### src/rtl/binary_decoder_nb_seq_if.sv
// Control and decoded-output bundle for binary_decoder_nb_seq.
// The master drives the select and mode. The slave (the decoder) returns the registered outputs.
interface binary_decoder_nb_seq_if #(
  parameter int N = 4
);
  logic              en;
  logic [1:0]        mode;
  logic [N-1:0]      sel;
  logic [(1<<N)-1:0] out;
  logic [N-1:0]      idx;
  logic              step;

  modport master (output en, mode, sel, input out, idx, step);
  modport slave  (input en, mode, sel, output out, idx, step);
endinterface

### src/rtl/binary_decoder_nb_seq.sv
// N-to-2**N decoder with a registered output.
// Supports direct, thermometer, wrap-scan and bounce-scan modes, and pulses step on each scan advance.
module binary_decoder_nb_seq #(
  parameter int N   = 4,
  parameter int DIV = 4
) (
  input  logic                      clk,
  input  logic                      reset,
  binary_decoder_nb_seq_if.slave    bus
);
  localparam int W  = 1 << N;
  localparam int DW = (DIV > 1) ? $clog2(DIV) : 1;

  localparam logic [1:0] MODE_DIRECT = 2'b00;
  localparam logic [1:0] MODE_THERM  = 2'b01;
  localparam logic [1:0] MODE_SCAN   = 2'b10;
  localparam logic [1:0] MODE_BOUNCE = 2'b11;

  localparam logic DIR_UP   = 1'b0;
  localparam logic DIR_DOWN = 1'b1;

  localparam logic [W-1:0]  ONE      = W'(1);
  localparam logic [W-1:0]  ONES     = '1;
  localparam logic [N-1:0]  IDX_MAX  = '1;
  localparam logic [DW-1:0] CNT_LAST = DW'(DIV - 1);

  logic [W-1:0]  out_q,  out_d;
  logic [N-1:0]  idx_q,  idx_d;
  logic          step_q, step_d;
  logic [DW-1:0] cnt_q,  cnt_d;
  logic          dir_q,  dir_d;
  logic [1:0]    mode_q, mode_d;

  always_comb begin
    out_d  = '0;
    step_d = 1'b0;
    idx_d  = idx_q;
    cnt_d  = cnt_q;
    dir_d  = dir_q;
    mode_d = mode_q;
    if (bus.en) begin
      mode_d = bus.mode;
      unique case (bus.mode)
        MODE_DIRECT: begin
          idx_d = bus.sel;
          out_d = ONE << bus.sel;
          cnt_d = '0;
        end
        MODE_THERM: begin
          idx_d = bus.sel;
          // Mask of bits sel+1 and up, inverted. The top bit falls off the end, so sel=max gives all ones.
          out_d = ~((ONES << bus.sel) << 1);
          cnt_d = '0;
        end
        default: begin
          if (bus.mode != mode_q) begin
            cnt_d = '0;
            if (bus.mode == MODE_BOUNCE) dir_d = DIR_UP;
          end else if (cnt_q == CNT_LAST) begin
            cnt_d  = '0;
            step_d = 1'b1;
            if (bus.mode == MODE_SCAN) begin
              idx_d = idx_q + N'(1);
            end else if (dir_q == DIR_UP) begin
              if (idx_q == IDX_MAX) begin
                idx_d = idx_q - N'(1);
                dir_d = DIR_DOWN;
              end else begin
                idx_d = idx_q + N'(1);
              end
            end else begin
              if (idx_q == '0) begin
                idx_d = N'(1);
                dir_d = DIR_UP;
              end else begin
                idx_d = idx_q - N'(1);
              end
            end
          end else begin
            cnt_d = cnt_q + DW'(1);
          end
          out_d = ONE << idx_d;
        end
      endcase
    end
  end

  always_ff @(posedge clk or posedge reset) begin
    if (reset) begin
      out_q  <= '0;
      idx_q  <= '0;
      step_q <= 1'b0;
      cnt_q  <= '0;
      dir_q  <= DIR_UP;
      mode_q <= MODE_DIRECT;
    end else begin
      out_q  <= out_d;
      idx_q  <= idx_d;
      step_q <= step_d;
      cnt_q  <= cnt_d;
      dir_q  <= dir_d;
      mode_q <= mode_d;
    end
  end

  assign bus.out  = out_q;
  assign bus.idx  = idx_q;
  assign bus.step = step_q;
endmodule

### src/flat_wrapper.sv
// flat-port wrapper written by rule: the top's interface ports become plain ports
module binary_decoder_nb_seq_flat 
#(
  parameter int N   = 4,
  parameter int DIV = 4
)
  (clk, reset, bus_en, bus_mode, bus_sel, bus_out, bus_idx, bus_step);
  binary_decoder_nb_seq_if #(.N(N)) bus_i ();
  input  logic clk;
  input  logic reset;
  input wire logic [$bits(bus_i.en)-1:0] bus_en;
  input wire logic [$bits(bus_i.mode)-1:0] bus_mode;
  input wire logic [$bits(bus_i.sel)-1:0] bus_sel;
  output wire logic [$bits(bus_i.out)-1:0] bus_out;
  output wire logic [$bits(bus_i.idx)-1:0] bus_idx;
  output wire logic [$bits(bus_i.step)-1:0] bus_step;
  assign bus_i.en = bus_en;
  assign bus_i.mode = bus_mode;
  assign bus_i.sel = bus_sel;
  assign bus_out = bus_i.out;
  assign bus_idx = bus_i.idx;
  assign bus_step = bus_i.step;
  binary_decoder_nb_seq #(.N(N), .DIV(DIV)) u_core (.clk(clk), .reset(reset), .bus(bus_i));
endmodule
### config.mk
export PLATFORM = ihp-sg13g2
export DESIGN_NAME = binary_decoder_nb_seq_flat
export DESIGN_NICKNAME = d
export VERILOG_FILES = /design/src/rtl/binary_decoder_nb_seq_if.sv /design/src/rtl/binary_decoder_nb_seq.sv /design/src/flat_wrapper.sv
export SDC_FILE = /design/constraint.sdc
export NUM_CORES = 1
export LEC_CHECK = 0
export BUFFER_PORTS_ARGS = -buffer_cell sg13g2_buf_1
export CORE_ASPECT_RATIO = 1.1
export CORE_UTILIZATION = 51
export DETAILED_ROUTE_END_ITERATION = 7
export GPL_TIMING_DRIVEN = 0
export PLACE_DENSITY = 0.77
export SLEW_MARGIN = 20
export SYNTH_ARGS = -nofsm -noshare
export SYNTH_HDL_FRONTEND = slang
export SYNTH_SLANG_ARGS = --single-unit
### constraint.sdc
create_clock -name clk -period 1.54 [get_ports clk]
set_clock_uncertainty 0.2 [all_clocks]
set_input_delay 0.077 -clock clk [delete_from_list [all_inputs] [get_ports clk]]
set_output_delay 0.077 -clock clk [all_outputs]
set_load 0.01 [all_outputs]
==> results of run 1 <==
[worst max-delay path by stage]
stage	to	slack [ps]	cells past startpoint
after floorplan	u_core.bus.out[2]	30	6
after global placement	u_core.bus.out[3]	-270	6
after detailed placement	u_core.bus.out[3]	-310	7
after CTS	u_core.bus.out[3]	-50	8
after global routing	u_core.bus.out[3]	-160	8
final	u_core.bus.out[3]	-100	8
[sequential cells by signal (all words and copies together) (netlist names)]
| signal | count |
|---|---|
| u_core.bus.idx | 4 |
| u_core.bus.step | 1 |
| u_core.dir_q | 1 |
| u_core.mode_q | 2 |
| u_core.cnt_q | 2 |
| u_core.bus.out | 16 |
[cells in the mapped netlist, drive strengths merged]
| cell type | n |
|---|---|
| nor2 | 20 |
| nor3 | 3 |
| nand2b | 2 |
| nand3 | 10 |
| and3 | 1 |
| inv | 13 |
| and4 | 1 |
| nor4 | 2 |
| nand2 | 15 |
| mux2 | 4 |
| xor2 | 2 |
| a22oi | 3 |
| and2 | 5 |
| buf | 8 |
| or2 | 6 |
| nand4 | 1 |
| a21o | 25 |
| or4 | 1 |
| dfrbpq | 26 |
| o21ai | 21 |
| nor2b | 5 |
| or3 | 3 |
| a221oi | 5 |
| a21oi | 18 |
[final cells by class]
cell class              count  area, µm²  area share (%)
multi-input cells         153       1580            40.5
clock inverters             2       10.9           0.279
plain buffers               7       83.5            2.14
inverters                  13       72.6            1.86
repair buffers             90        800            20.5
flip-flops and latches     26       1280            32.8
clock buffers               5       72.6            1.86
[worst max-delay path, cell delays in order, from the launching register on]
cell	delay, ps
dfrbpq_1	190
xor2_1	130
buf_2	120
nor4_2	180
mux2_1	210
a221oi_1	180
buf_2	140
nor2_2	50
a21o_1	120
[kinds of logic (layout without fill, tap and decap cells)]
family	after synthesis	count (layout)	synth area share, %
AO/OA/AOI/OAI	72	72	26.2
XOR/XNOR	2	2	0.972
buffers and inverters	21	117	5.41
flip-flops	26	26	42.7
multiplexers	4	4	2.43
AND/OR/NAND/NOR	75	75	22.4
[stage by stage]
step                      cells  TNS [ps]
final                       296     -1030
after global routing        296     -2330
after CTS                   287      -300
after detailed placement    243     -4190
after global placement      227     -2560
after floorplan             200         0
[power groups by stage]
stage / sequential [mW] / clock, mW / combinational [mW]
floorplan: 0.999 / 0 / 0.157
global placement: 0.995 / 0 / 0.228
detailed placement: 0.984 / 0 / 0.254
CTS: 0.975 / 0.272 / 0.330
global route: 0.978 / 0.299 / 0.379
finish: 0.977 / 0.264 / 0.344
[timing repair]
| action | CTS | global route |
|---|---|---|
| hold endpoints to repair | 4 | 0 |
| gates resized for setup | 22 | 6 |
| setup buffers | 29 | 11 |
| endpoints found under the setup margin | 17 | 18 |
| pin swaps | 21 | 17 |
| hold buffers | 9 | 0 |
[routing by layer]
layer | global-route usage, % | part of all wire [%] | up-vias
Metal1 | - | - | 923
Metal2 | 18.5 | 49 | 820
Metal3 | 12.0 | 43 | 101
Metal4 | 0.292 | 8.5 | 0
Metal5 | 0 | 0 | -
==> impl_metrics.csv, run 1 <==
group,metric,value,unit
outcome,outcome,"complete, but fails checks",
outcome,violations,"negative setup slack",
power,power,1.59,mW
setup_path,r2r_cells,8,
power,internal_power,1.24,mW
global_route,grt_pass1_wl,10700,µm
global_route,track_usage,7.56,%
floorplanning,coreArea,5480,µm²
placement,placed_cell_area,3300,µm²
routing,via_count,1844,
power,pwr_density_cell,406,nW/µm²
cts,htree_levels,2,
cts,cts_tree,"built",
timing,worst_pin_slew,287,ps
yosys,synth.top_cell.area_share,42.7,%
power,clockPowerShare,16.7,%
setup_path,start_kind,"register",
timing,setup_viol,17,
routing,routed_via_density,6.23,
power,swShare,21.6,%
placement,hpwlAfterDp,4510,µm
routing,metal2_length,3270,µm
yosys,syn-instance-count,200,
yosys,synth_area_leaders,"dfrbpq_1 (43%), a21o_1 (11%), o21ai_1 (6.4%)",
floorplanning,rows,20,
layout,diodes,0,
layout,layout-drive-gt1-share,13.5,%
setup_path,reg2reg_from,"u_core.mode_q[0]",
timing,drv_fanout,0,
timing,rsz0062_at_grt,"yes",
timing,hold_violations,0,
floorplanning,ios,30,
timing,drv_slew,0,
timing,setup_ws,-104,ps
routing,wl_metal3,2880,µm
global_route,grt_max_degree,9,
setup_path,r2r_slack,-100,ps
setup_path,path_class,"reg -> reg",
yosys,synth-seq-cells,26,
setup_path,critPathMaxFanout,4,
timing,relSlewSlack,88.6,%
yosys,yosysTopAreaCell,"dfrbpq_1",
routing,drc,0,
layout,final_common_cell,"buf_1",
timing,max_clock_freq,608,MHz
placement,dpl_worst_slack,-308,ps
floorplanning,die_w,108,µm
routing,wl,6720,µm
routing,ant_nets,0,
cts,clk_pin_slew_worst_paths,40,ps
cts,cts_sinks,26,
layout,fillCellCount,257,
routing,drt_pre_antenna_iters,4,
setup_path,cp_data_arrival_time,1520,ps
routing,drt_iter0_markers,136,
layout,area_delta_synth_final,30.6,%
worst_hold_path,min_from,"bus_mode[1]",
placement,gp_congestion,0.481,
yosys,avgSynthCellArea,14.9,µm²
cts,cts_buffers,5,
floorplanning,die_area,12400,µm²
power,p_comb_share,21.7,%
routing,wl_metal4,571,µm
power,vdd_drop_max,5.92,mV
timing,min_period,1640,ps
placement,port_buffers,27,
worst_hold_path,hold_path.class,"in -> reg",
timing,post-route-period-util,107,%
layout,final_area,3900,µm²
yosys,synthesis.nets,209,
power,p_switching,0.343,mW
floorplanning,die_h,115,µm
flow_run,maxCapViolations,0,
worst_hold_path,hold_end,"u_core.bus.out[2]",
layout,layout_common_cells,"buf_1 (69), a21o_1 (25), dfrbpq_1 (22), o21ai_1 (21), nor2_1 (18)",
layout,post-route-util,71.2,%
yosys,yosysWarnings,1,
power,leakage,122,nW
cts,insertion_delay,200,ps
floorplanning,n_tap_cell,0,
setup_path,crit_path_start,"u_core.mode_q[0]",
cts,clock_path_buffers,2,
setup_path,crit_required,1420,ps
setup_path,worstReg2RegEnd,"u_core.bus.out[3]",
timing,hold_slack,21.2,ps
global_route,grt_overflow,0,
layout,nNetsFinal,305,
global_route,antenna_found_initial,0,
routing,wl_per_cell,22.7,µm
yosys,syn-cell-area,2990,µm²
cts,clock_tree.root_cell,"buf_4",
power,p_seq_share,61.6,%
worst_hold_path,whs_path_depth,5,
yosys,seq_area_frac_synth,42.7,%
setup_path,end_kind,"register",
yosys,synth.distinct_cells,29,
global_route,grt_pass1_vias,1783,
floorplanning,initial_core_util,54.5,%
No activity file was read; power rests on OpenSTA's default activity.
==> run 2, diff against run 1 <==
Settings changed: ABC_AREA set to 1, CORE_UTILIZATION 51 to 50.
==> run 2 against run 1 <==
  * Core utilization rose by 3.5 points
  * Flip-flop and latch count unchanged
  * Sequential share of layout area increased by 1.7 points
  * The flow finishes with violations (negative hold slack, negative setup slack)
  * Synthesized cell count shrank 3.0%
  * Power shrank 0.76%
  * Wire length is 9.0% lower
  * Global-route usage is 0.69 points lower
  * Maximum frequency rose by 0.95%
  * Design area is 4.9% lower
  * Synthesized area fell by 10%
  * Largest power group unchanged
  * Critical path depth rose by 6
  * Hold slack got worse by 48 ps
==> impl_metrics.csv, run 2 <==
group,metric,value,unit
yosys,synth.distinct_cells,25,
layout,area_delta_synth_final,38.2,%
routing,via_count,1650,
yosys,synth.most_common_cell,"nand2_1",
yosys,seq_area_frac_synth,47.5,%
yosys,avgSynthCellArea,13.8,µm²
floorplanning,n_tap_cell,0,
setup_path,crit_end,"u_core.bus.out[8]",
floorplanning,die_h,112,µm
timing,worst_pin_slew,238,ps
cts,insertion_delay,200,ps
timing,min_period,1630,ps
setup_path,crit_path_start,"u_core.bus.idx[1]",
setup_path,reg2reg_from,"u_core.bus.idx[1]",
power,leakage,103,nW
setup_path,crit_buf_inv,1,
cts,cts_tree,"built",
cts,htree_levels,2,
floorplanning,die_w,105,µm
outcome,violations,"negative hold slack, negative setup slack",
global_route,track_usage,6.87,%
setup_path,r2r_cells,14,
yosys,synthesis.nets,203,
setup_path,cp_num_cells,14,
setup_path,cp_data_arrival_time,1490,ps
timing,drv_slew,0,
setup_path,max_stage_delay,210,ps
yosys,synthTopCellsByCount,"nand2_1 (29), a21oi_1 (27), dfrbpq_1 (26), nor2_1 (26), inv_1 (23)",
yosys,yosysWarnings,1,
worst_hold_path,hold_path.class,"in -> reg",
global_route,grt_pass1_wl,8890,µm
routing,wl_per_cell,21.0,µm
placement,hpwlAfterDp,3760,µm
routing,drt_pre_antenna_iters,4,
floorplanning,coreArea,4960,µm²
yosys,syn-cell-area,2680,µm²
layout,nNetsFinal,301,
placement,gp_congestion,0.502,
timing,setup_viol,16,
setup_path,path_cells,"nor2_2, nand3_1, nand2_1, nand2_2, nand2_2, nand2_2, nand2_2, nand2_2, nand2_2, nand3_1, buf_1, nor2_2, nand2_1, a21oi_1",
layout,diodes,0,
global_route,grt_overflow,0,
yosys,syn-instance-count,194,
timing,setup_ws,-88.6,ps
cts,cts_hold_buffers,13,
layout,fillCellCount,229,
placement,port_buffers,27,
yosys,synth-main-ff-cell,"dfrbpq_1",
yosys,synth-seq-cells,26,
setup_path,path_class,"reg -> reg",
cts,clock_tree.root_cell,"buf_4",
floorplanning,die_area,11700,µm²
timing,relSlewSlack,90.5,%
setup_path,crit_required,1400,ps
routing,wl,6120,µm
layout,final_common_cell,"buf_1",
routing,ant_nets,0,
setup_path,cpLargestDelayFamily,"simple AND/OR/NAND/NOR gates",
timing,hold_slack,-26.8,ps
routing,wl_metal3,2590,µm
setup_path,slowest_stage,"dfrbpq_2",
yosys,yosysTopAreaCell,"dfrbpq_1",
floorplanning,ios,30,
worst_hold_path,whs_path_depth,4,
timing,drv_fanout,0,
layout,layout_common_cells,"buf_1 (73), nor2_1 (22), dfrbpq_1 (22), inv_1 (21), a21oi_1 (21)",
setup_path,r2r_slack,-90,ps
yosys,synth.top_cell.area_share,47.5,%
setup_path,crit_top_cell,"nand2_2",
floorplanning,rows,19,
timing,post-route-period-util,106,%
setup_path,critPathMaxFanout,4,
timing,rsz0062_at_grt,"yes",
global_route,grt_max_degree,9,
cts,cts_buffers,5,
yosys,synth_area_leaders,"dfrbpq_1 (47%), a21oi_1 (9.1%), nand2_1 (7.8%)",
layout,post-route-util,74.7,%
global_route,antenna_found_initial,0,
setup_path,start_kind,"register",
cts,clk_pin_slew_worst_paths,50,ps
setup_path,end_kind,"register",
routing,metal2_length,3120,µm
timing,hold_violations,1,
cts,cts_sinks,26,
power,vdd_drop_max,6.90,mV
floorplanning,initial_core_util,54.1,%
routing,routed_via_density,5.65,
routing,drc,0,
layout,layout-drive-gt1-share,19.5,%
routing,drt_iter0_markers,165,
setup_path,worstReg2RegEnd,"u_core.bus.out[8]",
layout,largest_register_ffs,16,
power,power,1.57,mW
power,pwr_density_cell,424,nW/µm²
routing,wl_metal4,406,µm
flow_run,maxCapViolations,0,
outcome,outcome,"complete, but fails checks",
timing,max_clock_freq,614,MHz
cts,clock_path_buffers,2,
global_route,grt_pass1_vias,1489,
-- run 2: cell count changes after synthesis, moves of 5 or more --
cell / previous run / this run
a221oi_1: 5 / 0
inv_1: 13 / 23
o21ai_1: 21 / 13
a21o_1: 25 / 0
nand2_1: 15 / 29
nor2_1: 20 / 26
a21oi_1: 17 / 27
nand3_1: 10 / 15
or2_1: 6 / 0
-- run 2: cell families (layout without fill, tap and decap cells) --
family	Yosys count	count (layout)	synth area share (%)
xor+xnor	4	4	2.16
compound gates	45	45	15.5
buf+inv	30	128	7.57
flops	26	26	47.5
simple gates	89	89	27.3
-- run 2: timing repair --
action,in CTS,in global routing
setup buffers,25,20
setup endpoints to repair,16,17
hold endpoints to repair,15,1
pin swaps,12,20
resized for setup,13,26
-- run 2: layout make-up --
class                           count  area, µm²  area share (%)
Buffer                              5       59.9            1.61
Clock buffer                        5       72.6            1.96
Clock inverter                      2       10.9           0.294
Inverter                           25        151            4.06
Multi-Input combinational cell    138       1330            35.8
Sequential cell                    26       1280            34.5
Timing Repair Buffer               91        807            21.8
-- run 2: worst min path at each step --
stage | end | startpoint | slack (ps)
after floorplan | u_core.bus.out[14] | bus_sel[1] | -9
after global placement | u_core.cnt_q[0] | bus_mode[1] | 80
after detailed placement | u_core.cnt_q[0] | bus_mode[1] | 70
after CTS | u_core.bus.idx[3] | bus_mode[1] | -90
after global routing | u_core.bus.idx[3] | bus_mode[1] | -20
final | u_core.bus.idx[3] | bus_mode[1] | -30
-- run 2: stage by stage --
step	setup TNS [ps]	instances	area (µm²)	setup WS [ps]	hold WS (ps)
after global placement	-1430	221	2880	-128	77.5
after floorplan	0	194	2680	55.1	-8.53
after global routing	-2590	292	3710	-199	-23.9
after CTS	0	272	3450	1.37	-85.4
final	-604	292	3710	-88.6	-26.8
after detailed placement	-1780	227	2920	-159	69.9
-- run 2: worst min-delay path: stages --
cell     delay [ps]
buf_8            60
inv_1            50
a21oi_1          80
a22oi_1          70
-- run 2: layer usage --
metal	GRT usage, %	up-vias	share of wire (%)
Metal3	11.1	72	42
Metal1	-	857	-
Metal4	0.0414	0	6.6
Metal2	17.1	721	51
Metal5	0	-	0
-- run 2: power breakdown --
group	internal (mW)	switching (mW)	total, mW
clock	0.124	0.141	0.265
sequential	0.965	0.0153	0.981
combinational	0.137	0.190	0.328
total	1.23	0.347	1.57
==> run 3, diff against run 2 <==
Settings changed: SKIP_CTS_REPAIR_TIMING set to 1.
==> run 3 against run 2 <==
  * The run still ends with negative hold slack, negative setup slack unresolved
  * Design area fell by 3.9%
  * Sequential power barely moved
  * Sequential share of layout area rose by 1.4 points
  * Die area did not move
  * Power fell by 1.7%
  * Critical path type unchanged
  * Largest cell class unchanged
  * Largest power group unchanged
==> impl_metrics.csv, run 3 (synthesized netlist as in run 2, its figures left out) <==
group,metric,value,unit
outcome,outcome,"complete, but fails checks",
outcome,violations,"negative hold slack, negative setup slack",
timing,drv_fanout,0,
layout,largest_register_ffs,16,
layout,final_common_cell,"buf_1",
setup_path,path_cells,"xnor2_1, nand3b_1, buf_4, o21ai_1, nand3_1, nand2_2, buf_1, buf_2, nand3_1, a21oi_1",
setup_path,start_kind,"register",
timing,max_clock_freq,622,MHz
placement,gp_congestion,0.502,
setup_path,crit_buf_inv,3,
timing,tns,-619,ps
power,vdd_drop_max,3.55,mV
placement,placed_cell_area,2920,µm²
placement,hpwlAfterDp,3760,µm
timing,setup_viol,13,
power,power,1.55,mW
global_route,antenna_found_initial,0,
cts,clock_path_buffers,2,
worst_hold_path,hold_path.class,"in -> reg",
global_route,grt_max_degree,9,
setup_path,slowest_stage,"dfrbpq_1",
layout,diodes,0,
setup_path,cp_num_cells,10,
global_route,grt_pass1_vias,1378,
flow_run,maxCapViolations,0,
routing,ant_nets,0,
routing,metal2_length,3050,µm
layout,layout-drive-gt1-share,18.1,%
setup_path,cpLargestDelayFamily,"simple AND/OR/NAND/NOR gates",
cts,cts_sinks,26,
global_route,track_usage,6.03,%
routing,via_count,1556,
timing,setup_ws,-68.3,ps
floorplanning,n_tap_cell,0,
setup_path,path_class,"reg -> reg",
placement,port_buffers,27,
setup_path,cp_data_arrival_time,1470,ps
setup_path,max_stage_delay,190,ps
routing,drc,0,
layout,area_delta_synth_final,32.9,%
timing,post-route-period-util,104,%
setup_path,reg2reg_from,"u_core.mode_q[0]",
setup_path,crit_path_start,"u_core.mode_q[0]",
timing,rsz0062_at_grt,"yes",
cts,htree_levels,2,
timing,relSlewSlack,89.9,%
cts,clk_pin_slew_worst_paths,40,ps
setup_path,crit_top_cell,"nand3_1",
placement,dpl_worst_slack,-159,ps
floorplanning,ios,30,
layout,nNetsFinal,285,
worst_hold_path,whs_path_depth,4,
cts,clock_tree.root_cell,"buf_4",
floorplanning,die_h,112,µm
setup_path,crit_required,1400,ps
timing,drv_slew,0,
worst_hold_path,min_from,"bus_mode[1]",
floorplanning,rows,19,
global_route,grt_pass1_wl,7810,µm
routing,wl,5870,µm
routing,routed_via_density,5.64,
timing,worst_pin_slew,253,ps
floorplanning,die_area,11700,µm²
global_route,grt_overflow,0,
setup_path,r2r_slack,-70,ps
routing,drt_iter0_markers,105,
setup_path,r2r_cells,10,
routing,drt_pre_antenna_iters,4,
cts,cts_tree,"built",
layout,final_area,3570,µm²
power,leakage,110,nW
floorplanning,die_w,105,µm
floorplanning,coreArea,4960,µm²
power,pwr_density_cell,434,nW/µm²
timing,min_period,1610,ps
floorplanning,initial_core_util,54.1,%
layout,layout_common_cells,"buf_1 (61), nor2_1 (23), inv_1 (22), dfrbpq_1 (22), a21oi_1 (21)",
cts,insertion_delay,200,ps
setup_path,end_kind,"register",
setup_path,critPathMaxFanout,7,
routing,wl_metal4,277,µm
timing,hold_violations,1,
timing,hold_slack,-2.77,ps
cts,cts_buffers,5,
routing,wl_per_cell,21.3,µm
routing,wl_metal3,2540,µm
run 3: final cells by class:
cell class	instances	area [µm²]
clock buffers	5	72.6
inverters	25	149
multi-input cells	138	1320
plain buffers	5	59.9
clock inverters	2	10.9
repair buffers	75	677
flip-flops and latches	26	1280
fillers	241	1400
run 3: layer usage:
metal	track usage [%]	up-vias	share of wire, %
Metal4	0	0	4.7
Metal2	14.0	679	52
Metal5	0	-	0
Metal1	-	822	-
Metal3	10.5	55	43
run 3: final timing paths:
path / endpoint
min in group asynchronous: u_core.bus.out[14]
worst min-delay path: u_core.bus.out[3]
max in group asynchronous: u_core.bus.idx[0]
worst max-delay path: u_core.bus.out[14]
worst max register to register: u_core.bus.out[14]
worst min register to register: u_core.mode_q[0]
run 3: worst register-to-register path: stages, from the launching register on:
cell and delay, ps:
dfrbpq_1 190, xnor2_1 130, nand3b_1 120, buf_4 110, o21ai_1 130, nand3_1 140
nand2_2 80, buf_1 100, buf_2 100, nand3_1 90, a21oi_1 80
run 3: metrics by stage:
stage,util [%],std cells
after floorplan,-,194
after global placement,58.0,221
after detailed placement,58.9,227
after CTS,60.6,234
after global routing,71.8,276
final,71.8,276
run 3: report_power, final:
part           total [mW]  internal, mW  switching (mW)
logic               0.297         0.119           0.177
registers           0.982         0.965          0.0168
clock network       0.268         0.124           0.144
total                1.55          1.21           0.338
